The PDK used here is ASAP7 with modified .lib files: the timing, capacitance and power values were changed, while the .lef, .gds and wire RC files are unchanged. All results below are for the modified .lib, and differ from what the original PDK gives.

`config.mk`:
```
export PLATFORM = asap7
export DESIGN_NAME = div_ctrl_flat
export DESIGN_NICKNAME = d
export VERILOG_FILES = /design/src/rtl/div_ctrl_if.sv /design/src/rtl/div_ctrl.sv /design/src/flat_wrapper.sv
export SDC_FILE = /design/constraint.sdc
export NUM_CORES = 1
export LEC_CHECK = 0
export ABC_AREA = 1
export BC_NLDM_LIB_FILES = /design/modified/asap7sc7p5t_AO_RVT_FF_nldm_211120.lib /design/modified/asap7sc7p5t_INVBUF_RVT_FF_nldm_220122.lib /design/modified/asap7sc7p5t_OA_RVT_FF_nldm_211120.lib /design/modified/asap7sc7p5t_SIMPLE_RVT_FF_nldm_211120.lib /design/modified/asap7sc7p5t_SEQ_RVT_FF_nldm_220123.lib
export BUFFER_PORTS_ARGS = -buffer_cell BUFx2_ASAP7_75t_R
export CAP_MARGIN = 20
export CORE_MARGIN = 2
export CORE_UTILIZATION = 45
export CORNER = BC
export CTS_CLUSTER_DIAMETER = 15
export DETAILED_ROUTE_END_ITERATION = 7
export GPL_ROUTABILITY_DRIVEN = 0
export HOLD_SLACK_MARGIN = 6.0
export MAX_ROUTING_LAYER = M5
export PLACE_DENSITY = 0.65
export SYNTH_ARGS = -nofsm -noshare
export SYNTH_HDL_FRONTEND = slang
export SYNTH_SLANG_ARGS = --single-unit
```
`constraint.sdc`:
```
# times in ps, capacitances in fF
create_clock -name clk -period 260 [get_ports clk]
set_input_delay 13 -clock clk [delete_from_list [all_inputs] [get_ports clk]]
set_output_delay 13 -clock clk [all_outputs]
set_load 1 [all_outputs]
```
`src/rtl/div_ctrl_if.sv`:
```
// Pipeline and divider-core signals of the divide controller.
// div_ctrl uses the slave view. The pipeline/core side uses the master view.
interface div_ctrl_if;
    logic        div_valid;
    logic        div_signed;
    logic [31:0] div_rs;
    logic [31:0] div_rt;
    logic        flush;
    logic        div_ready;
    logic        stall_req;
    logic        hilo_we;
    logic [31:0] hi_out;
    logic [31:0] lo_out;
    logic [31:0] dv_A;
    logic [31:0] dv_B;
    logic        dv_start;
    logic        dv_is_busbusy;
    logic [31:0] dv_Q;
    logic [31:0] dv_R;
    logic        dv_opreat_over;

    modport master (
        output div_valid, div_signed, div_rs, div_rt, flush,
               dv_Q, dv_R, dv_opreat_over,
        input  div_ready, stall_req, hilo_we, hi_out, lo_out,
               dv_A, dv_B, dv_start, dv_is_busbusy
    );

    modport slave (
        input  div_valid, div_signed, div_rs, div_rt, flush,
               dv_Q, dv_R, dv_opreat_over,
        output div_ready, stall_req, hilo_we, hi_out, lo_out,
               dv_A, dv_B, dv_start, dv_is_busbusy
    );
endinterface

```
`src/rtl/div_ctrl.sv`:
```
// DIV/DIVU sequencer. It sits in front of an unsigned 17-step divider core.
// It converts operands to magnitudes, sign-fixes the results and handles flush and rewind.
//
//   state  | meaning
//   IDLE   | ready for a request; core parked at count 0
//   LOAD   | first core step on the registered magnitudes
//   RUN    | core stepping until completion
//   FIX    | sign-correct core quotient/remainder into lo/hi
//   WB     | hilo_we strobe; core rewound to 0
//   DRAIN  | flushed op: keep stepping so the core is not left mid-count
//   REWIND | flushed op: rewind the finished core, no write
module div_ctrl (
    input  logic       clk,
    input  logic       rst,
    div_ctrl_if.slave  bus
);
    typedef enum logic [2:0] {
        S_IDLE, S_LOAD, S_RUN, S_FIX, S_WB, S_DRAIN, S_REWIND
    } state_t;

    state_t      state, state_nxt;
    logic [31:0] mag_a, mag_b;
    logic [31:0] hi_q, lo_q;
    logic        q_neg, r_neg;
    logic [31:0] abs_rs, abs_rt;
    logic        accept, fix_load;
    logic        start, busbusy, we, stall, ready;

    assign abs_rs = (bus.div_signed && bus.div_rs[31]) ? -bus.div_rs : bus.div_rs;
    assign abs_rt = (bus.div_signed && bus.div_rt[31]) ? -bus.div_rt : bus.div_rt;

    always_comb begin
        state_nxt = state;
        start     = 1'b0;
        busbusy   = 1'b0;
        we        = 1'b0;
        stall     = 1'b0;
        ready     = 1'b0;
        accept    = 1'b0;
        fix_load  = 1'b0;
        case (state)
            S_IDLE: begin
                ready = 1'b1;
                stall = bus.div_valid;
                if (bus.div_valid && !bus.flush) begin
                    accept    = 1'b1;
                    state_nxt = S_LOAD;
                end
            end
            S_LOAD: begin
                start     = 1'b1;
                stall     = 1'b1;
                state_nxt = bus.flush ? S_DRAIN : S_RUN;
            end
            S_RUN: begin
                start = 1'b1;
                stall = 1'b1;
                if (bus.flush)
                    state_nxt = S_DRAIN;
                else if (bus.dv_opreat_over)
                    state_nxt = S_FIX;
            end
            // Core sits at its final count here; start with busbusy low only holds it.
            S_FIX: begin
                start = 1'b1;
                stall = 1'b1;
                if (bus.flush) begin
                    state_nxt = S_REWIND;
                end else begin
                    fix_load  = 1'b1;
                    state_nxt = S_WB;
                end
            end
            S_WB: begin
                we        = 1'b1;
                start     = 1'b1;
                busbusy   = 1'b1;
                state_nxt = S_IDLE;
            end
            S_DRAIN: begin
                start = 1'b1;
                if (bus.dv_opreat_over)
                    state_nxt = S_REWIND;
            end
            S_REWIND: begin
                start     = 1'b1;
                busbusy   = 1'b1;
                state_nxt = S_IDLE;
            end
            default: state_nxt = S_IDLE;
        endcase
    end

    always_ff @(posedge clk) begin
        if (rst) begin
            state <= S_IDLE;
            mag_a <= '0;
            mag_b <= '0;
            q_neg <= 1'b0;
            r_neg <= 1'b0;
            hi_q  <= '0;
            lo_q  <= '0;
        end else begin
            state <= state_nxt;
            if (accept) begin
                mag_a <= abs_rs;
                mag_b <= abs_rt;
                q_neg <= bus.div_signed & (bus.div_rs[31] ^ bus.div_rt[31]);
                r_neg <= bus.div_signed & bus.div_rs[31];
            end
            if (fix_load) begin
                lo_q <= q_neg ? -bus.dv_Q : bus.dv_Q;
                hi_q <= r_neg ? -bus.dv_R : bus.dv_R;
            end
        end
    end

    assign bus.div_ready     = ready;
    assign bus.stall_req     = stall & ~rst;
    assign bus.hilo_we       = we;
    assign bus.dv_start      = start;
    assign bus.dv_is_busbusy = busbusy;
    assign bus.dv_A          = mag_a;
    assign bus.dv_B          = mag_b;
    assign bus.hi_out        = hi_q;
    assign bus.lo_out        = lo_q;
endmodule

```
`src/flat_wrapper.sv`:
```
// flat-port wrapper written by rule: the top's interface ports become plain ports
module div_ctrl_flat 
  (clk, rst, bus_div_valid, bus_div_signed, bus_div_rs, bus_div_rt, bus_flush, bus_dv_Q, bus_dv_R, bus_dv_opreat_over, bus_div_ready, bus_stall_req, bus_hilo_we, bus_hi_out, bus_lo_out, bus_dv_A, bus_dv_B, bus_dv_start, bus_dv_is_busbusy);
  div_ctrl_if bus_i ();
  input  logic clk;
  input  logic rst;
  input wire logic [$bits(bus_i.div_valid)-1:0] bus_div_valid;
  input wire logic [$bits(bus_i.div_signed)-1:0] bus_div_signed;
  input wire logic [$bits(bus_i.div_rs)-1:0] bus_div_rs;
  input wire logic [$bits(bus_i.div_rt)-1:0] bus_div_rt;
  input wire logic [$bits(bus_i.flush)-1:0] bus_flush;
  input wire logic [$bits(bus_i.dv_Q)-1:0] bus_dv_Q;
  input wire logic [$bits(bus_i.dv_R)-1:0] bus_dv_R;
  input wire logic [$bits(bus_i.dv_opreat_over)-1:0] bus_dv_opreat_over;
  output wire logic [$bits(bus_i.div_ready)-1:0] bus_div_ready;
  output wire logic [$bits(bus_i.stall_req)-1:0] bus_stall_req;
  output wire logic [$bits(bus_i.hilo_we)-1:0] bus_hilo_we;
  output wire logic [$bits(bus_i.hi_out)-1:0] bus_hi_out;
  output wire logic [$bits(bus_i.lo_out)-1:0] bus_lo_out;
  output wire logic [$bits(bus_i.dv_A)-1:0] bus_dv_A;
  output wire logic [$bits(bus_i.dv_B)-1:0] bus_dv_B;
  output wire logic [$bits(bus_i.dv_start)-1:0] bus_dv_start;
  output wire logic [$bits(bus_i.dv_is_busbusy)-1:0] bus_dv_is_busbusy;
  assign bus_i.div_valid = bus_div_valid;
  assign bus_i.div_signed = bus_div_signed;
  assign bus_i.div_rs = bus_div_rs;
  assign bus_i.div_rt = bus_div_rt;
  assign bus_i.flush = bus_flush;
  assign bus_i.dv_Q = bus_dv_Q;
  assign bus_i.dv_R = bus_dv_R;
  assign bus_i.dv_opreat_over = bus_dv_opreat_over;
  assign bus_div_ready = bus_i.div_ready;
  assign bus_stall_req = bus_i.stall_req;
  assign bus_hilo_we = bus_i.hilo_we;
  assign bus_hi_out = bus_i.hi_out;
  assign bus_lo_out = bus_i.lo_out;
  assign bus_dv_A = bus_i.dv_A;
  assign bus_dv_B = bus_i.dv_B;
  assign bus_dv_start = bus_i.dv_start;
  assign bus_dv_is_busbusy = bus_i.dv_is_busbusy;
  div_ctrl u_core (.clk(clk), .rst(rst), .bus(bus_i));
endmodule
```
`asap7_excerpts/config.mk`:
```
# From asap7/config.mk (excerpt)
# The design's config.mk overrides what is set with ?=.
export DONT_USE_CELLS          = *x1p*_ASAP7* *xp*_ASAP7*
export DONT_USE_CELLS          += SDF* ICG*
export IO_PLACER_H             ?= M4
export IO_PLACER_V             ?= M5
export PLACE_DENSITY ?= 0.60
export MIN_ROUTING_LAYER       ?= M2
export MIN_CLK_ROUTING_LAYER   ?= M4
export MAX_ROUTING_LAYER       ?= M7
```
`asap7_excerpts/tech.lef`:
```
# From asap7/lef/asap7_tech_1x_201209.lef (excerpt)
LAYER M2
  TYPE ROUTING ;
  DIRECTION HORIZONTAL ;
  WIDTH 0.018 ;
  PITCH 0.045 0.036 ;
END M2
LAYER M3
  TYPE ROUTING ;
  DIRECTION VERTICAL ;
  PITCH 0.036 ;
  WIDTH 0.018 ;
END M3
LAYER M4
  TYPE ROUTING ;
  DIRECTION HORIZONTAL ;
  PITCH 0.048 ;
  WIDTH 0.024 ;
END M4
LAYER M5
  TYPE ROUTING ;
  DIRECTION VERTICAL ;
  PITCH 0.048 ;
  WIDTH 0.024 ;
END M5
LAYER M6
  TYPE ROUTING ;
  DIRECTION HORIZONTAL ;
  PITCH 0.064 ;
  WIDTH 0.032 ;
END M6
LAYER M7
  TYPE ROUTING ;
  DIRECTION VERTICAL ;
  PITCH 0.064 ;
  WIDTH 0.032 ;
  TYPE ROUTING ;
  DIRECTION VERTICAL ;
END M7
# From asap7/lef/asap7sc7p5t_28_R_1x_220121a.lef (excerpt)
SITE asap7sc7p5t
  CLASS CORE ;
  SIZE 0.054 BY 0.270 ;
END asap7sc7p5t
```
`asap7_excerpts/setRC.tcl`:
```
# From asap7/setRC.tcl (excerpt)
# kohm/um and fF/um, for estimates until the routed wires are extracted.
set_layer_rc -layer M2 -resistance 4.62311E-02 -capacitance 1.84542E-01
set_layer_rc -layer M3 -resistance 3.63251E-02 -capacitance 1.53955E-01
set_layer_rc -layer M4 -resistance 2.03083E-02 -capacitance 1.89434E-01
set_layer_rc -layer M5 -resistance 1.93005E-02 -capacitance 1.71593E-01
set_layer_rc -layer M6 -resistance 1.18619E-02 -capacitance 1.76146E-01
set_layer_rc -layer M7 -resistance 1.25311E-02 -capacitance 1.47030E-01
set_wire_rc -signal -resistance 3.23151E-02 -capacitance 1.73323E-01
set_wire_rc -clock -resistance 5.13971E-02 -capacitance 1.44549E-01
```
`asap7_excerpts/modified/cells.lib`:
```
/* Modified .lib (not the original ASAP7 values) */
/* Excerpt of the modified library that the flow read. It holds, for a selection of cell families,
   the type with the most instances after synthesis of the first run. Some cells of the worst setup
   path after layout of the first run are included. Some of that path's arcs have their delay table,
   with only the index points near the path's slews and loads. Where several tables fit an arc's
   edges, the slowest sets its delay; tables that set no delay on this path are left out. Further
   tables are examples, with their first few index points only. Units and nominal conditions, the
   same in each file, are given once. Everything else is left out. */
/* /design/modified/asap7sc7p5t_AO_RVT_FF_nldm_211120.lib (modified) */
library (asap7sc7p5t_AO_RVT_FF_nldm_211120) {
  delay_model : table_lookup;
  capacitive_load_unit (1,ff);
  leakage_power_unit : "1pW";
  time_unit : "1ps";
  voltage_unit : "1V";
  nom_voltage : 0.77;
  lu_table_template (delay_template_7x7_x1) {
    variable_1 : input_net_transition;
    variable_2 : total_output_net_capacitance;
  }
  cell (AO21x1_ASAP7_75t_R) {
    area : 0.08748;
    leakage_power () {
      value : 38.5471;
    }
    pin (Y) {
      direction : output;
      function : "(A1 * A2) + (B)";
      timing () {
        related_pin : "A1";
        timing_sense : positive_unate;
        timing_type : combinational;
        cell_fall (delay_template_7x7_x1) {
          index_1 ("40, 80");
          index_2 ("0.72, 1.44");
          values ( \
            "27.4012, 30.1013", \
            "34.6382, 37.5132" \
          );
        }
      }
    }
    pin (A1) {
      direction : input;
      capacitance : 0.818411;
      rise_capacitance : 0.818411;
      fall_capacitance : 0.807308;
    }
    pin (A2) {
      direction : input;
      capacitance : 0.837108;
      rise_capacitance : 0.837108;
      fall_capacitance : 0.836881;
    }
    pin (B) {
      direction : input;
      capacitance : 0.837491;
      rise_capacitance : 0.8274;
      fall_capacitance : 0.837491;
    }
  }
}
/* /design/modified/asap7sc7p5t_INVBUF_RVT_FF_nldm_220122.lib (modified) */
library (asap7sc7p5t_INVBUF_RVT_FF_nldm_211120) {
  lu_table_template (delay_template_7x7_x1) {
    variable_1 : input_net_transition;
    variable_2 : total_output_net_capacitance;
  }
  cell (BUFx2_ASAP7_75t_R) {
    area : 0.0729;
    leakage_power () {
      value : 79.1505;
    }
    pin (Y) {
      direction : output;
      function : "A";
    }
    pin (A) {
      direction : input;
      capacitance : 0.652057;
      rise_capacitance : 0.652057;
      fall_capacitance : 0.651678;
    }
  }
  cell (BUFx3_ASAP7_75t_R) {
    area : 0.08748;
    pin (Y) {
      direction : output;
      function : "A";
      timing () {
        related_pin : "A";
        timing_sense : positive_unate;
        timing_type : combinational;
        cell_fall (delay_template_7x7_x1) {
          index_1 ("20, 40");
          index_2 ("23.04, 46.08, 92.16");
          values ( \
            "47.3729, 71.519, 119.725", \
            "54.0829, 78.2417, 126.396" \
          );
        }
      }
    }
    pin (A) {
      direction : input;
      capacitance : 0.78367;
      rise_capacitance : 0.783504;
      fall_capacitance : 0.78367;
    }
  }
  cell (INVx1_ASAP7_75t_R) {
    area : 0.04374;
    leakage_power () {
      value : 25.7668;
    }
    pin (Y) {
      direction : output;
      function : "!A";
      timing () {
        related_pin : "A";
        timing_sense : negative_unate;
        timing_type : combinational;
        cell_rise (delay_template_7x7_x1) {
          index_1 ("5, 10, 20");
          index_2 ("0.72, 1.44, 2.88");
          values ( \
            "5.45694, 7.53187, 11.5949", \
            "7.00985, 9.29875, 13.3435", \
            "9.20752, 12.2479, 17.0388" \
          );
        }
      }
    }
    pin (A) {
      direction : input;
      capacitance : 0.806785;
      rise_capacitance : 0.80674;
      fall_capacitance : 0.806785;
    }
  }
}
/* /design/modified/asap7sc7p5t_OA_RVT_FF_nldm_211120.lib (modified) */
library (asap7sc7p5t_OA_RVT_FF_nldm_211120) {
  lu_table_template (delay_template_7x7_x1) {
    variable_1 : input_net_transition;
    variable_2 : total_output_net_capacitance;
  }
  power_lut_template (power_template_7x7_x1) {
    variable_1 : input_transition_time;
    variable_2 : total_output_net_capacitance;
  }
  cell (OAI21x1_ASAP7_75t_R) {
    area : 0.11664;
    leakage_power () {
      value : 60.4392;
    }
    pin (Y) {
      direction : output;
      function : "(!A1 * !A2) + (!B)";
      timing () {
        related_pin : "B";
        timing_sense : negative_unate;
        timing_type : combinational;
        when : "(!A1 * A2)";
        cell_fall (delay_template_7x7_x1) {
          index_1 ("10, 20");
          index_2 ("0.72, 1.44, 2.88");
          values ( \
            "8.09547, 9.74194, 12.7896", \
            "10.0567, 12.2085, 15.8427" \
          );
        }
      }
      internal_power () {
        related_pin : "B";
        when : "(!A1 * A2)";
        rise_power (power_template_7x7_x1) {
          index_1 ("5, 10");
          index_2 ("0.72, 1.44");
          values ( \
            "0.479714, 0.48899", \
            "0.468601, 0.474198" \
          );
        }
      }
    }
    pin (A1) {
      direction : input;
      capacitance : 1.33835;
      rise_capacitance : 1.33835;
      fall_capacitance : 1.32291;
    }
    pin (A2) {
      direction : input;
      capacitance : 1.16523;
      rise_capacitance : 1.16382;
      fall_capacitance : 1.16523;
    }
    pin (B) {
      direction : input;
      capacitance : 1.4892;
      rise_capacitance : 1.48853;
      fall_capacitance : 1.4892;
    }
  }
}
/* /design/modified/asap7sc7p5t_SIMPLE_RVT_FF_nldm_211120.lib (modified) */
library (asap7sc7p5t_SIMPLE_RVT_FF_nldm_250407) {
  lu_table_template (delay_template_7x7) {
    variable_1 : input_net_transition;
    variable_2 : total_output_net_capacitance;
  }
  power_lut_template (power_template_7x7) {
    variable_1 : input_transition_time;
    variable_2 : total_output_net_capacitance;
  }
  cell (AND2x2_ASAP7_75t_R) {
    area : 0.08748;
    cell_leakage_power : 63.9726;
    leakage_power () {
      value : 63.9726;
    }
    pin (Y) {
      direction : output;
      function : "(A * B)";
      timing () {
        related_pin : "A";
        timing_sense : positive_unate;
        timing_type : combinational;
        cell_rise (delay_template_7x7) {
          index_1 ("5, 10");
          index_2 ("1.44, 2.88, 5.76");
          values ( \
            "21.6965, 25.4116, 31.8201", \
            "23.1447, 26.8562, 33.2563" \
          );
        }
      }
    }
    pin (A) {
      direction : input;
      capacitance : 0.74084;
      rise_capacitance : 0.74084;
      fall_capacitance : 0.726049;
    }
    pin (B) {
      direction : input;
      capacitance : 0.755884;
      rise_capacitance : 0.754742;
      fall_capacitance : 0.755884;
    }
  }
  cell (NAND2x1_ASAP7_75t_R) {
    area : 0.08748;
    cell_leakage_power : 56.2276;
    leakage_power () {
      value : 56.2276;
    }
    pin (Y) {
      direction : output;
      function : "(!A) + (!B)";
      internal_power () {
        related_pin : "B";
        rise_power (power_template_7x7) {
          index_1 ("5, 10, 20");
          index_2 ("0.72, 1.44, 2.88");
          values ( \
            "0.222733, 0.243519, 0.262538", \
            "0.203146, 0.22118, 0.242156", \
            "0.196221, 0.20701, 0.221484" \
          );
        }
      }
    }
    pin (A) {
      direction : input;
      capacitance : 1.32715;
      rise_capacitance : 1.32715;
      fall_capacitance : 1.28573;
    }
    pin (B) {
      direction : input;
      capacitance : 1.32908;
      rise_capacitance : 1.3271;
      fall_capacitance : 1.32908;
    }
  }
  cell (NAND2x2_ASAP7_75t_R) {
    area : 0.1458;
    pin (Y) {
      direction : output;
      function : "(!A) + (!B)";
      timing () {
        related_pin : "A";
        timing_sense : negative_unate;
        timing_type : combinational;
        cell_fall (delay_template_7x7) {
          index_1 ("10, 20");
          index_2 ("1.44, 2.88, 5.76, 11.52");
          values ( \
            "5.88955, 7.42306, 10.1558, 15.5093", \
            "6.87507, 8.64565, 11.7577, 17.3168" \
          );
        }
      }
    }
    pin (A) {
      direction : input;
      capacitance : 2.58188;
      rise_capacitance : 2.58188;
      fall_capacitance : 2.50451;
    }
    pin (B) {
      direction : input;
      capacitance : 2.73276;
      rise_capacitance : 2.72808;
      fall_capacitance : 2.73276;
    }
  }
  cell (NOR2x1_ASAP7_75t_R) {
    area : 0.08748;
    cell_leakage_power : 27.065;
    leakage_power () {
      value : 27.065;
    }
    pin (Y) {
      direction : output;
      function : "(!A * !B)";
      timing () {
        related_pin : "A";
        timing_sense : negative_unate;
        timing_type : combinational;
        cell_rise (delay_template_7x7) {
          index_1 ("5, 10, 20");
          index_2 ("0.72, 1.44");
          values ( \
            "8.78647, 11.2328", \
            "10.3647, 12.8891", \
            "12.398, 15.4077" \
          );
        }
      }
    }
    pin (A) {
      direction : input;
      capacitance : 1.31822;
      rise_capacitance : 1.27383;
      fall_capacitance : 1.31822;
    }
    pin (B) {
      direction : input;
      capacitance : 1.33607;
      rise_capacitance : 1.33607;
      fall_capacitance : 1.3337;
    }
  }
  cell (OR2x2_ASAP7_75t_R) {
    area : 0.08748;
    cell_leakage_power : 96.1191;
    leakage_power () {
      value : 96.1191;
    }
    pin (Y) {
      direction : output;
      function : "(A) + (B)";
    }
    pin (A) {
      direction : input;
      capacitance : 0.671719;
      rise_capacitance : 0.656968;
      fall_capacitance : 0.671719;
    }
    pin (B) {
      direction : input;
      capacitance : 0.669289;
      rise_capacitance : 0.669289;
      fall_capacitance : 0.668621;
    }
  }
  cell (OR4x2_ASAP7_75t_R) {
    area : 0.11664;
    pin (Y) {
      direction : output;
      function : "(A) + (B) + (C) + (D)";
      timing () {
        related_pin : "A";
        timing_sense : positive_unate;
        timing_type : combinational;
        cell_fall (delay_template_7x7) {
          index_1 ("5, 10, 20");
          index_2 ("2.88, 5.76");
          values ( \
            "33.3777, 38.9912", \
            "34.4796, 40.0904", \
            "37.26, 42.8752" \
          );
        }
      }
    }
    pin (A) {
      direction : input;
      capacitance : 0.768635;
      rise_capacitance : 0.768635;
      fall_capacitance : 0.767292;
    }
    pin (B) {
      direction : input;
      capacitance : 0.718345;
      rise_capacitance : 0.704659;
      fall_capacitance : 0.718345;
    }
    pin (C) {
      direction : input;
      capacitance : 0.715669;
      rise_capacitance : 0.7014;
      fall_capacitance : 0.715669;
    }
    pin (D) {
      direction : input;
      capacitance : 0.736767;
      rise_capacitance : 0.720735;
      fall_capacitance : 0.736767;
    }
  }
  cell (XOR2x2_ASAP7_75t_R) {
    area : 0.16038;
    cell_leakage_power : 110.404;
    leakage_power () {
      value : 110.404;
    }
    pin (Y) {
      direction : output;
      function : "(A * !B) + (!A * B)";
      timing () {
        related_pin : "A";
        timing_sense : non_unate;
        timing_type : combinational;
        cell_rise (delay_template_7x7) {
          index_1 ("5, 10, 20");
          index_2 ("1.44, 2.88, 5.76");
          values ( \
            "32.3898, 36.0148, 42.1856", \
            "34.4473, 38.0781, 44.2476", \
            "38.0255, 41.6593, 47.8327" \
          );
        }
      }
    }
    pin (A) {
      direction : input;
      capacitance : 1.21491;
      rise_capacitance : 1.12084;
      fall_capacitance : 1.21491;
    }
    pin (B) {
      direction : input;
      capacitance : 1.31972;
      rise_capacitance : 1.31972;
      fall_capacitance : 1.31174;
    }
  }
}
/* /design/modified/asap7sc7p5t_SEQ_RVT_FF_nldm_220123.lib (modified) */
library (asap7sc7p5t_SEQ_RVT_FF_nldm_220123) {
  lu_table_template (delay_template_7x7) {
    variable_1 : input_net_transition;
    variable_2 : total_output_net_capacitance;
  }
  power_lut_template (passive_power_template_7x1) {
    variable_1 : input_transition_time;
  }
  cell (DFFHQNx1_ASAP7_75t_R) {
    area : 0.2916;
    leakage_power () {
      value : 120.558;
    }
    pin (QN) {
      direction : output;
      function : "IQN";
      timing () {
        related_pin : "CLK";
        timing_sense : non_unate;
        timing_type : rising_edge;
        cell_rise (delay_template_7x7) {
          index_1 ("10, 20");
          index_2 ("1.44, 2.88");
          values ( \
            "37.0745, 42.3093", \
            "39.576, 44.8039" \
          );
        }
      }
    }
    pin (CLK) {
      direction : input;
      capacitance : 0.51157;
      rise_capacitance : 0.5071;
      fall_capacitance : 0.51157;
      internal_power () {
        when : "(!D * !QN)";
        fall_power (passive_power_template_7x1) {
          index_1 ("5, 10, 20");
          values ( \
            "0.817531, 0.810932, 0.805058" \
          );
        }
      }
    }
    pin (D) {
      direction : input;
      capacitance : 0.608923;
      rise_capacitance : 0.608923;
      fall_capacitance : 0.606871;
    }
    ff (IQN,IQNN) {
      clocked_on : "CLK";
      next_state : "!D";
    }
  }
}
```
(results with the modified .lib)
# Yosys cells after proc, flatten, opt, wreduce, memory -nomap -nowiden
# Cells that the tools add are included.
dict set report totals {
  elab_cells 54
  romBits 0
  register_bits 133
  out_inout_bits 133
  latchBits 0
  memories 0
  ram_bits 0
}
dict set report classes {
  n_eq_ne 9
  muxes 20
  multipliers 0
  n_addsub 4
  magnitude_cmp 0
  div 0
  shift 0
  bitwise_logic 5
  n_reduce_logical 9
}
# cell n
set op_table {}
lappend op_table {{2-to-1 mux 32 bit} 4}
lappend op_table {{negator 32 bit} 4}
lappend op_table {{2-to-1 mux 3 bit} 5}
lappend op_table {{case mux 3 bit (5 select lines)} 1}
lappend op_table {{equality test 3 bit (second input constant)} 3}
lappend op_table {{2-to-1 mux 1 bit} 8}
lappend op_table {{equality test 3 x 2 -> 1 bit (second input constant)} 2}
lappend op_table {{OR reduction 6 bit} 1}
lappend op_table {{bitwise AND 1 bit} 3}
lappend op_table {{equality test 3 x 1 -> 1 bit (second input constant)} 1}
lappend op_table {{logical AND 1 bit} 3}
lappend op_table {{zero test 3 bit} 1}
lappend op_table {{inequality test 3 bit (second input constant)} 1}
lappend op_table {{AND reduction 3 bit} 1}
lappend op_table {{OR reduction 3 bit} 1}
lappend op_table {{2-to-1 mux 2 bit} 1}
lappend op_table {{inequality test 2 x 1 -> 1 bit (second input constant)} 1}
lappend op_table {{inequality test 2 bit (second input constant)} 1}
lappend op_table {{case mux 1 bit (2 select lines)} 1}
lappend op_table {{OR reduction 2 bit} 1}
lappend op_table {{zero test 1 bit} 1}
lappend op_table {{NOT 1 bit} 1}
lappend op_table {{bitwise XOR 1 bit} 1}

# Depth between registers and ports, before layout
# Gate-level depths: netlist of the first run.
dict set report depth {
  word_depth 4
  mapped_depth 12
  mapped_depth_nobuf 10
}

# Worst setup path after synthesis of the first run
# OpenSTA, ideal clock, no wires.
dict set report synth_path {
  path_type {reg2reg}
  start {register u_core.state[0]}
  end {register u_core.mag_b[4], in the netlist u_core.bus.dv_B[4]}
  stages_incl_launch_ff 9
  arrival_time_ps 205.9
  setup_time_ps 14.5
  path_slack_ps 39.6
  required_time_ps 245.5
  period_less_slack_ps 220.4
  cell_sequence {DFFHQNx1 BUFx6f NAND2x2 OR4x2 BUFx6f BUFx12f AO21x1 AO21x1 INVx1}
}
dict set report synth_between {
  elab_chain_cells 2
}
# element line_no
set synth_rtl {}
lappend synth_rtl {{from (decl)} div_ctrl.sv:21} ;# state_t state, state_nxt;
lappend synth_rtl {{from (signal assigned)} div_ctrl.sv:104} ;# state <= state_nxt;
lappend synth_rtl {{zero test 3 bit} div_ctrl.sv:41} ;# case (state)
lappend synth_rtl {{2-to-1 mux 1 bit} div_ctrl.sv:41}
lappend synth_rtl {{to (signal assigned)} div_ctrl.sv:107} ;# mag_b <= abs_rt;
lappend synth_rtl {{to (decl)} div_ctrl.sv:22} ;# logic [31:0] mag_a, mag_b;
# No other way between the ends.
# A chain may end at the register's enable or synchronous reset.

# Worst setup path in the final report of the first run
dict set report layout_path {
  start {register u_core.state[0]}
  end {register u_core.mag_a[9], in the netlist u_core.bus.dv_A[9]}
}
dict set report layout_between {
  elab_chain_cells 2
}
# element line_no
set layout_rtl {}
lappend layout_rtl {{zero test 3 bit} div_ctrl.sv:41}
lappend layout_rtl {{2-to-1 mux 1 bit} div_ctrl.sv:41}
lappend layout_rtl {{to (signal assigned)} div_ctrl.sv:106} ;# mag_a <= abs_rs;
lappend layout_rtl {{to (decl)} div_ctrl.sv:22}
# No other way between the ends.

# The excerpt's cells in the synthesized netlist of the first run
# lib_cell n total_area_um2
set synth_cells_by_type {}
lappend synth_cells_by_type {INVx1 520 22.745}
lappend synth_cells_by_type {NAND2x1 344 30.093}
lappend synth_cells_by_type {OAI21x1 218 25.428}
lappend synth_cells_by_type {AO21x1 152 13.297}
lappend synth_cells_by_type {DFFHQNx1 133 38.783}
lappend synth_cells_by_type {NOR2x1 117 10.235}
lappend synth_cells_by_type {XOR2x2 49 7.859}
lappend synth_cells_by_type {BUFx2 26 1.895}
lappend synth_cells_by_type {OR2x2 21 1.837}
lappend synth_cells_by_type {BUFx3 11 0.962}
lappend synth_cells_by_type {AND2x2 6 0.525}
lappend synth_cells_by_type {NAND2x2 4 0.583}
lappend synth_cells_by_type {OR4x2 1 0.117}
lappend synth_cells_by_type {{other types (16)} 122 15.878}
lappend synth_cells_by_type {total 1724 170.236}

# Cell delays on the worst setup path of the routed design of the first run
# Loads are pin plus wire capacitance. Wire resistance can move a delay away from a plain table lookup.
dict set report layout_path_start {
  path_type {reg2reg}
  launch_clk_at_ps 93.4
}
# lib_cell arc edges input_wire_delay_ps in_slew_ps load_fF arc_delay_ps out_arrival_ps
set layout_arcs {}
lappend layout_arcs {DFFHQNx1 {CLK to QN} {rise to rise} 0.0 17.6 1.77 40.1 133.6}
lappend layout_arcs {BUFx3 {A to Y} {rise to rise} 0.1 18.7 3.58 23.9 157.6}
lappend layout_arcs {NAND2x2 {A to Y} {rise to fall} 0.3 14.6 4.01 9.0 167.0}
lappend layout_arcs {OR4x2 {A to Y} {fall to fall} 0.4 19.0 4.14 39.2 206.6}
lappend layout_arcs {BUFx3 {A to Y} {fall to fall} 0.2 21.4 27.89 49.2 256.0}
lappend layout_arcs {AO21x1 {A1 to Y} {fall to fall} 7.3 75.7 0.88 34.4 297.7}
lappend layout_arcs {INVx1 {A to Y} {fall to rise} 0.1 11.3 1.66 10.2 308.0}
lappend layout_arcs {OAI21x1 {B to Y} {rise to fall} 0.2 13.7 0.91 9.3 317.5}
lappend layout_arcs {BUFx2 {A to Y} {fall to fall} 0.1 10.7 0.87 19.4 337.0}
lappend layout_arcs {INVx1 {A to Y} {fall to rise} 0.1 7.5 0.82 6.5 343.6}
dict set report layout_capture {
  arrival_time_ps 343.6
  required_time_ps 344.4
  path_slack_ps 0.8
}

(results with the modified .lib)
==> results of run 1 <==
[per-layer routing]
| layer | GRT usage [%] | part of all wire [%] | vias up |
|---|---|---|---|
| M1 | - | - | 6504 |
| M2 | 21.07 | 38 | 7999 |
| M3 | 20.66 | 49 | 740 |
| M4 | 3.416 | 9.0 | 166 |
| M5 | 3.233 | 4.1 | 0 |
| M6 | - | 0 | 0 |
| M7 | - | 0 | - |
[worst max-delay path: stages (launching register included)]
cell,delay (ps)
DFFHQNx1,40
BUFx3,24
NAND2x2,9
OR4x2,39
BUFx3,49
AO21x1,34
INVx1,10
OAI21x1,9
BUFx2,19
INVx1,7
[cell type report]
| cell class | count | area [µm²] |
|---|---|---|
| tap | 142 | 4.141 |
| multi-input combinational | 1007 | 102.0 |
| timing repair buffer | 758 | 57.26 |
| clock buffer | 20 | 3.791 |
| inverter | 526 | 23.12 |
| fill | 2080 | 141.7 |
| clock inverter | 12 | 0.8602 |
| sequential | 133 | 38.78 |
[per-stage QoR]
stage	utilization [%]	hold WS, ps
4_1_cts	61.08	-27.45
3_5_place_dp	51.41	43.26
5_1_grt	61.88	6.743
3_3_place_gp	51.41	43.00
2_1_floorplan	-	22.12
6_report	61.88	10.81
[state kept, by name, indices dropped and copies added (netlist names)]
register           cells
u_core.state           3
u_core.r_neg           1
u_core.bus.dv_A       32
u_core.q_neg           1
u_core.bus.lo_out     32
u_core.bus.dv_B       32
u_core.bus.hi_out     32
[cells in the final DEF, fill, tap and decap left out, drive strengths merged, types with 21 or more instances in the layout]
cell type	netlist	final
BUF	58	778
DFFHQN	133	133
AO21	152	152
NAND3	24	24
NAND2	348	348
OR2	21	21
XOR2	50	50
AOI21	34	34
OAI21	218	218
NOR2	119	119
INV	526	538
[cells in the mapped netlist, drive strengths merged]
library cell,instances
NAND3,24
OAI21,218
XNOR2,2
OA211,2
BUF,58
OR2,21
NAND2,348
XOR2,50
AND3,2
OR4,6
INV,526
NOR2,119
DFFHQN,133
AND2,6
OA21,18
OR3,2
AO21,152
NOR3,3
AOI21,34
[cells by family after synthesis]
logic type	synth area share [%]
compound gates	26.29
xor+xnor	4.908
buf+inv	17.31
flops	22.78
simple gates	28.71
[power breakdown]
part / switching, mW / internal, mW / leakage [nW]
clock network: 0.361 / 0.455 / 3.69
logic: 1.15 / 0.909 / 95.8
registers: 0.0952 / 1.13 / 17.4
[timing repair]
| item | 4_1_cts | 5_1_grt |
|---|---|---|
| pin swaps | 0 | 2 |
| hold buffers | 428 | 33 |
| setup endpoints to repair | 1 | 26 |
| hold endpoints to repair | 133 | 29 |
| cloned | 0 | 1 |
| gates resized for setup | 0 | 3 |
| setup buffers | 1 | 2 |
[path summary, 6_finish.rpt]
path	from	endpoint	slack, ps	cells past startpoint
max	u_core.state[0]	u_core.bus.dv_A[9]	0.8	9
min	bus_dv_Q[4]	u_core.bus.lo_out[4]	11	6
max reg2reg	u_core.state[0]	u_core.bus.dv_A[9]	0.8	9
min reg2reg	u_core.bus.lo_out[0]	u_core.bus.lo_out[0]	48	2
==> metrics.csv, run 1 <==
metric,value,unit
status,"finished, final reports clean",
final.period_utilization,99.71,%
routed_wl,4.627,mm
fin_total_pwr,4.101,mW
hold_viol_final,0,
rsz0062_at_grt,true,
clock_skew,5.543,ps
port_buffers,266,
ys_types,29,
cts_max_path_buffers,2,
syn-cell-area,170.2,µm²
cts.clk_slew.worst_paths,18,ps
yosysWarnings,1,
setup_viol,0,
die-area,549.9,µm²
design_area,230.0,µm²
antennaDiodeCount,0,
cts_made_buffers,17,
fmax,3.857,GHz
std_cell_rows,71,
die_h,23.45,µm
maxCapViolCount,0,
clock-root-buffer,BUFx4,
initial_core_util,45.81,%
worst_slack,0.7577,ps
place_ws,19.28,ps
dpl_cell_area,191.0,µm²
routed-wl-m4,416,µm
syn_nets,1858,
placedCellCount,2101,
layout.cells.non_filler,2598,
yosysTopAreaCellShare,22.78,%
clkSinkCount,133,
grt_pass1_vias,14960,
crit_arrival,344,ps
final_layout_size_suffix_gt1_share,36.77,%
place_hpwl,3.430,mm
vdd_drop_max,6.503,mV
tightest_slew,104.0,ps
cts_htree_levels,4,
crit_fanout,26,
num_io_pins,267,
drv_slew,0,
start_kind,flop,
worstSetupEndpointType,flop,
vias,15410,
hp-class,input pin to flop,
syn2layout_area_growth,35.08,%
clk_latency,93,ps
dr.first_iter.drc_count,173,
yosysTopAreaCell,DFFHQNx1,
via_per_inst,5.931,
wl_per_cell,1.781,µm
synth_cells,1724,
power_density,17830,nW/µm²
grt_max_degree,51,
p_leak,116.9,nW
synth_area_leaders,"DFFHQNx1 23%, NAND2x1 18%, OAI21x1 15%",
criticalPathCategory,flop to flop,
route.m3.wl,2.265,mm
yosysSeqAreaShare,22.78,%
slew_headroom,67.50,%
drtPass1Iterations,5,
grt_pass1_wl,7.229,mm
critPathRequiredTime,344,ps
avgSynthCellArea,0.09874,µm²
setup_tns,0,ps
drt-m2-wl,1.754,mm
overflow,0,
cts_tree,done,
track_usage,12.97,%
core_area,371.6,µm²
layout.nets,2577,
die_x,23.45,µm
ys_seq_elements,133,
finalCriticalPeriod,259.2,ps
ant_nets,0,
drc,0,
Power figures use the tool's default switching activity.
==> run 2: changes to the inputs <==
--- a/config.mk
+++ b/config.mk
@@ -15,6 +15,7 @@
 export CTS_CLUSTER_DIAMETER = 15
 export DETAILED_ROUTE_END_ITERATION = 7
 export GPL_ROUTABILITY_DRIVEN = 0
+export GPL_TIMING_DRIVEN = 0
 export HOLD_SLACK_MARGIN = 6.0
 export MAX_ROUTING_LAYER = M5
 export PLACE_DENSITY = 0.65
==> constraint.sdc (replaced) <==
# times in ps, capacitances in fF
create_clock -name clk -period 260 [get_ports clk]
set_input_delay 13 -clock clk [delete_from_list [all_inputs] [get_ports clk]]
set_output_delay 13 -clock clk [all_outputs]
set_load 2 [all_outputs]
(results with the modified .lib)
==> run 2 against run 1 <==
Clock skew rose by 0.23 ps. Via count up 1.5%. Worst setup slack gained 8.3 ps. Clock power is 1% higher. Global-route usage grew 0.72 points. Die area unchanged.
==> metrics.csv, run 2 (synthesis results as in run 1) <==
metric,value,unit
finalCriticalPeriod,250.9,ps
die-area,549.9,µm²
filler_cell_count,2108,
status,"finished, final reports clean",
start_kind,flop,
rsz0062_at_grt,false,
maxCapViolCount,0,
tightest_slew,72.01,ps
cts.clk_slew.worst_paths,19,ps
grt_max_degree,17,
ant_nets,0,
syn2layout_area_growth,36.96,%
routed_wl,4.843,mm
grt_pass1_wl,7.513,mm
path_cells,INVx2 -> BUFx3 -> BUFx3 -> NAND2x1 -> NAND2x1 -> BUFx2 -> AO21x1 -> BUFx2 -> INVx1,
via_per_inst,5.931,
drc,0,
wl_per_cell,1.836,µm
top_layer,M5,
route.m3.wl,2.366,mm
die_h,23.45,µm
crit_path_top_delay_cell,DFFHQNx1,
criticalPathCategory,flop to flop,
cp_num_buf_inv,6,
place_hpwl,3.726,mm
routed-wl-m4,474,µm
hp-class,input pin to flop,
clkSinkCount,133,
dr.first_iter.drc_count,138,
port_buffers,263,
clock_skew,5.777,ps
crit_fanout,10,
setup_viol,0,
overflow,0,
final.period_utilization,96.50,%
initial_core_util,45.81,%
power_density,18130,nW/µm²
mostFrequentLayoutCell,BUFx2,
pwr-share-comb,51.4,%
worstSetupEndpointType,flop,
clock-root-buffer,BUFx4,
drtPass1Iterations,4,
core_area,371.6,µm²
seqPwrFrac,29.0,%
layout.nets,2617,
crit_family,buffers and inverters,
slew_headroom,77.50,%
die_x,23.45,µm
setup_tns,0,ps
critPathRequiredTime,345,ps
cts_tree,done,
cts_htree_levels,4,
fin_total_pwr,4.228,mW
p_switching,1.722,mW
p_leak,120.2,nW
antennaDiodeCount,0,
power.internal,2.505,mW
placedCellCount,2129,
final_cell_mix,"761 x BUFx2, 519 x INVx1, 344 x NAND2x1, 218 x OAI21x1, 152 x AO21x1",
fmax,3.986,GHz
layout.cells.non_filler,2638,
place_ws,21.48,ps
vdd_drop_max,6.821,mV
clk_latency,94,ps
vias,15650,
drv_slew,0,
swShare,40.74,%
crit_arrival,336,ps
p_clk_share,19.5,%
final_layout_size_suffix_gt1_share,37.82,%
cts_made_buffers,17,
num_io_pins,267,
cts_max_path_buffers,2,
drt-m2-wl,1.800,mm
crit_path_max_incr_delay,46,ps
track_usage,13.70,%
std_cell_rows,71,
hold_viol_final,0,
grt_pass1_vias,15120,
worst_slack,9.098,ps
[run 2: power groups by stage]
| stage | sequential (mW) | clock, mW | combinational [mW] |
|---|---|---|---|
| finish | 1.23 | 0.826 | 2.17 |
| global route | 1.23 | 0.865 | 2.27 |
| CTS | 1.22 | 0.836 | 2.17 |
| detailed placement | 1.26 | 0 | 1.88 |
| global placement | 1.26 | 0 | 1.87 |
| floorplan | 1.25 | 0 | 1.49 |
[run 2: repair_timing]
item	in CTS	in global routing
gates resized for setup	1	5
setup endpoints to repair	1	22
hold buffers	434	40
pin swaps	1	0
setup buffers	2	2
hold endpoints to repair	132	31
[run 2: layout make-up]
cell class	count	area, µm²	area share, %
multi-input cells	1007	102.0	43.74
repair buffers	741	54.14	23.22
clock buffers	17	3.368	1.444
plain buffers	57	6.269	2.689
inverters	526	23.12	9.917
well taps	142	4.141	1.776
flip-flops and latches	133	38.81	16.65
clock inverters	15	1.327	0.5690
[run 2: path summary, 6_finish.rpt]
path / end / slack (ps) / startpoint / depth (start not counted)
min reg2reg: u_core.bus.hi_out[0] / 50 / u_core.bus.hi_out[0] / 2
max reg2reg: u_core.bus.lo_out[1] / 9 / u_core.q_neg / 9
min: u_core.bus.dv_B[2] / 10 / bus_div_rt[2] / 7
max: u_core.bus.lo_out[1] / 9 / u_core.q_neg / 9
[run 2: worst reg2reg max path: stages, from the launching register on]
cell,delay [ps]
DFFHQNx1,46
INVx2,21
BUFx3,41
BUFx3,46
NAND2x1,20
NAND2x1,7
BUFx2,19
AO21x1,18
BUFx2,19
INVx1,6
[run 2: metrics by stage]
| stage | area (µm²) | hold slack (ps) | utilization, % |
|---|---|---|---|
| finish | 233.2 | 10.40 | 62.74 |
| global route | 233.2 | 6.188 | 62.74 |
| global placement | 193.5 | 42.91 | 52.08 |
| CTS | 230.1 | -26.62 | 61.91 |
| floorplan | 170.2 | 22.12 | - |
| detailed placement | 193.5 | 43.92 | 52.08 |
[run 2: layer usage]
metal,vias up,track usage (%)
M7,-,-
M6,0,-
M5,0,3.361
M4,171,3.590
M3,754,22.00
M2,8137,22.10
M1,6585,-
==> run 3: changes to the inputs <==
--- a/config.mk
+++ b/config.mk
@@ -9,7 +9,6 @@
 export BC_NLDM_LIB_FILES = /design/modified/asap7sc7p5t_AO_RVT_FF_nldm_211120.lib /design/modified/asap7sc7p5t_INVBUF_RVT_FF_nldm_220122.lib /design/modified/asap7sc7p5t_OA_RVT_FF_nldm_211120.lib /design/modified/asap7sc7p5t_SIMPLE_RVT_FF_nldm_211120.lib /design/modified/asap7sc7p5t_SEQ_RVT_FF_nldm_220123.lib
 export BUFFER_PORTS_ARGS = -buffer_cell BUFx2_ASAP7_75t_R
 export CAP_MARGIN = 20
-export CORE_MARGIN = 2
 export CORE_UTILIZATION = 45
 export CORNER = BC
 export CTS_CLUSTER_DIAMETER = 15
(results with the modified .lib)
==> run 3 against run 2 <==
Non-clock buffer count is 28 lower. Critical endpoint unchanged. Clock skew is 0.69 ps lower. Critical path depth stayed put. Routed wire length is 6.4% lower. Maximum frequency is 0.71% lower. Clock power hardly changed.
==> metrics.csv, run 3 (synthesis results as in run 1) <==
metric,value,unit
setup_tns,0,ps
port_buffers,263,
maxCapViolCount,0,
final_core_util,62.22,%
worstSetupEndpointType,flop,
critPathRequiredTime,343,ps
mostFrequentLayoutCell,BUFx2,
cts_htree_levels,4,
final.period_utilization,97.19,%
via_per_inst,5.917,
clkSinkCount,133,
r2r_slack,7,ps
num_io_pins,267,
tightest_slew,76.94,ps
overflow,0,
clk_latency,91,ps
power_density,18190,nW/µm²
crit_path_top_delay_cell,DFFHQNx1,
ant_nets,0,
track_usage,15.70,%
min_path_cells,9,
grt_max_degree,17,
vias,15440,
die_x,21.45,µm
cts.clk_slew.worst_paths,18,ps
design_area,231.2,µm²
crit_path_max_incr_delay,46,ps
setup_viol,0,
p_leak,118.6,nW
layout.nets,2589,
path_cells,INVx2 -> BUFx3 -> BUFx3 -> NAND2x1 -> NAND2x1 -> BUFx2 -> AO21x1 -> BUFx2 -> INVx1,
syn2layout_area_growth,35.82,%
drv_slew,0,
dpl_cell_area,193.5,µm²
place_ws,24.19,ps
antennaDiodeCount,0,
clock_skew,5.086,ps
grt_pass1_vias,15090,
worst_slack,7.307,ps
wl_per_cell,1.738,µm
hold_ws,8.757,ps
clock-root-buffer,BUFx4,
r2r-end,u_core.bus.lo_out[1],
initial_core_util,45.81,%
dr.first_iter.drc_count,120,
std_cell_rows,71,
die_h,21.45,µm
final_layout_size_suffix_gt1_share,37.01,%
hp-start,bus_div_rs[31],
drtPass1Iterations,4,
whs_endpoint,u_core.bus.dv_A[22],
hp-class,input pin to flop,
place_hpwl,3.423,mm
crit_fanout,10,
cts_tree,done,
hold_viol_final,0,
final_cell_mix,"734 x BUFx2, 519 x INVx1, 344 x NAND2x1, 218 x OAI21x1, 152 x AO21x1",
r2r_cells,9,
routed_wl,4.534,mm
rsz0062_at_grt,false,
criticalPathCategory,flop to flop,
cts_made_buffers,17,
status,"finished, final reports clean",
drc,0,
grt_pass1_wl,7.188,mm
vdd_drop_max,6.516,mV
crit_arrival,335,ps
start_kind,flop,
fmax,3.957,GHz
cts_max_path_buffers,2,
slew_headroom,75.95,%
finalCriticalPeriod,252.7,ps
reg2reg_from,u_core.q_neg,
core_area,371.6,µm²
die-area,460.1,µm²
==> run 3: cell type report <==
cell class	instances	area, µm²
Clock buffer	20	3.893
Clock inverter	11	0.8456
Buffer	58	6.430
Inverter	526	23.12
Multi-Input combinational cell	1007	102.0
Timing Repair Buffer	712	52.01
Sequential cell	133	38.78
Tap cell	142	4.141
Fill cell	2123	140.4
==> run 3: worst max-delay path: cells and delay by family (launching register included) <==
kind	cells	cell delay, ps
buf+inv	6	150
simple gates	2	27
flops	1	46
compound gates	1	17
==> run 3: worst max-delay path by stage <==
| stage | startpoint | end | slack (ps) |
|---|---|---|---|
| 5_1_grt | u_core.state[1] | u_core.state[0] | 0.9 |
| 6_report | u_core.q_neg | u_core.bus.lo_out[1] | 7 |
| 3_5_place_dp | u_core.state[0] | u_core.bus.dv_B[2] | 24 |
| 4_1_cts | u_core.state[0] | bus_dv_start | 5 |
| 2_1_floorplan | u_core.state[0] | u_core.bus.dv_B[4] | 40 |
| 3_3_place_gp | u_core.state[0] | u_core.bus.hi_out[3] | 24 |
==> run 3: power by group <==
group	internal [mW]	switching [mW]
Combinational	0.936	1.22
Sequential	1.13	0.0934
Clock	0.467	0.362
==> run 3: repair_timing <==
item                                   in CTS  in global routing
setup endpoints to repair                   0                  6
endpoints found under the hold margin     132                 14
resized for setup                           0                  4
setup buffers                               0                  3
hold buffers                              433                 13
==> run 3: through the flow <==
stage	power, mW	instances
6_report	4.206	2609
5_1_grt	4.343	2609
4_1_cts	4.191	2593
3_5_place_dp	3.125	2129
3_3_place_gp	3.117	2129
2_1_floorplan	2.738	1724
==> run 3: routing by layer <==
layer | track usage [%] | up-vias | wire length (µm)
M7 | - | - | 0
M6 | - | 0 | 0
M5 | 2.735 | 0 | 137
M4 | 2.899 | 163 | 365
M3 | 25.84 | 770 | 2269
M2 | 26.77 | 7978 | 1761
M1 | - | 6527 | -
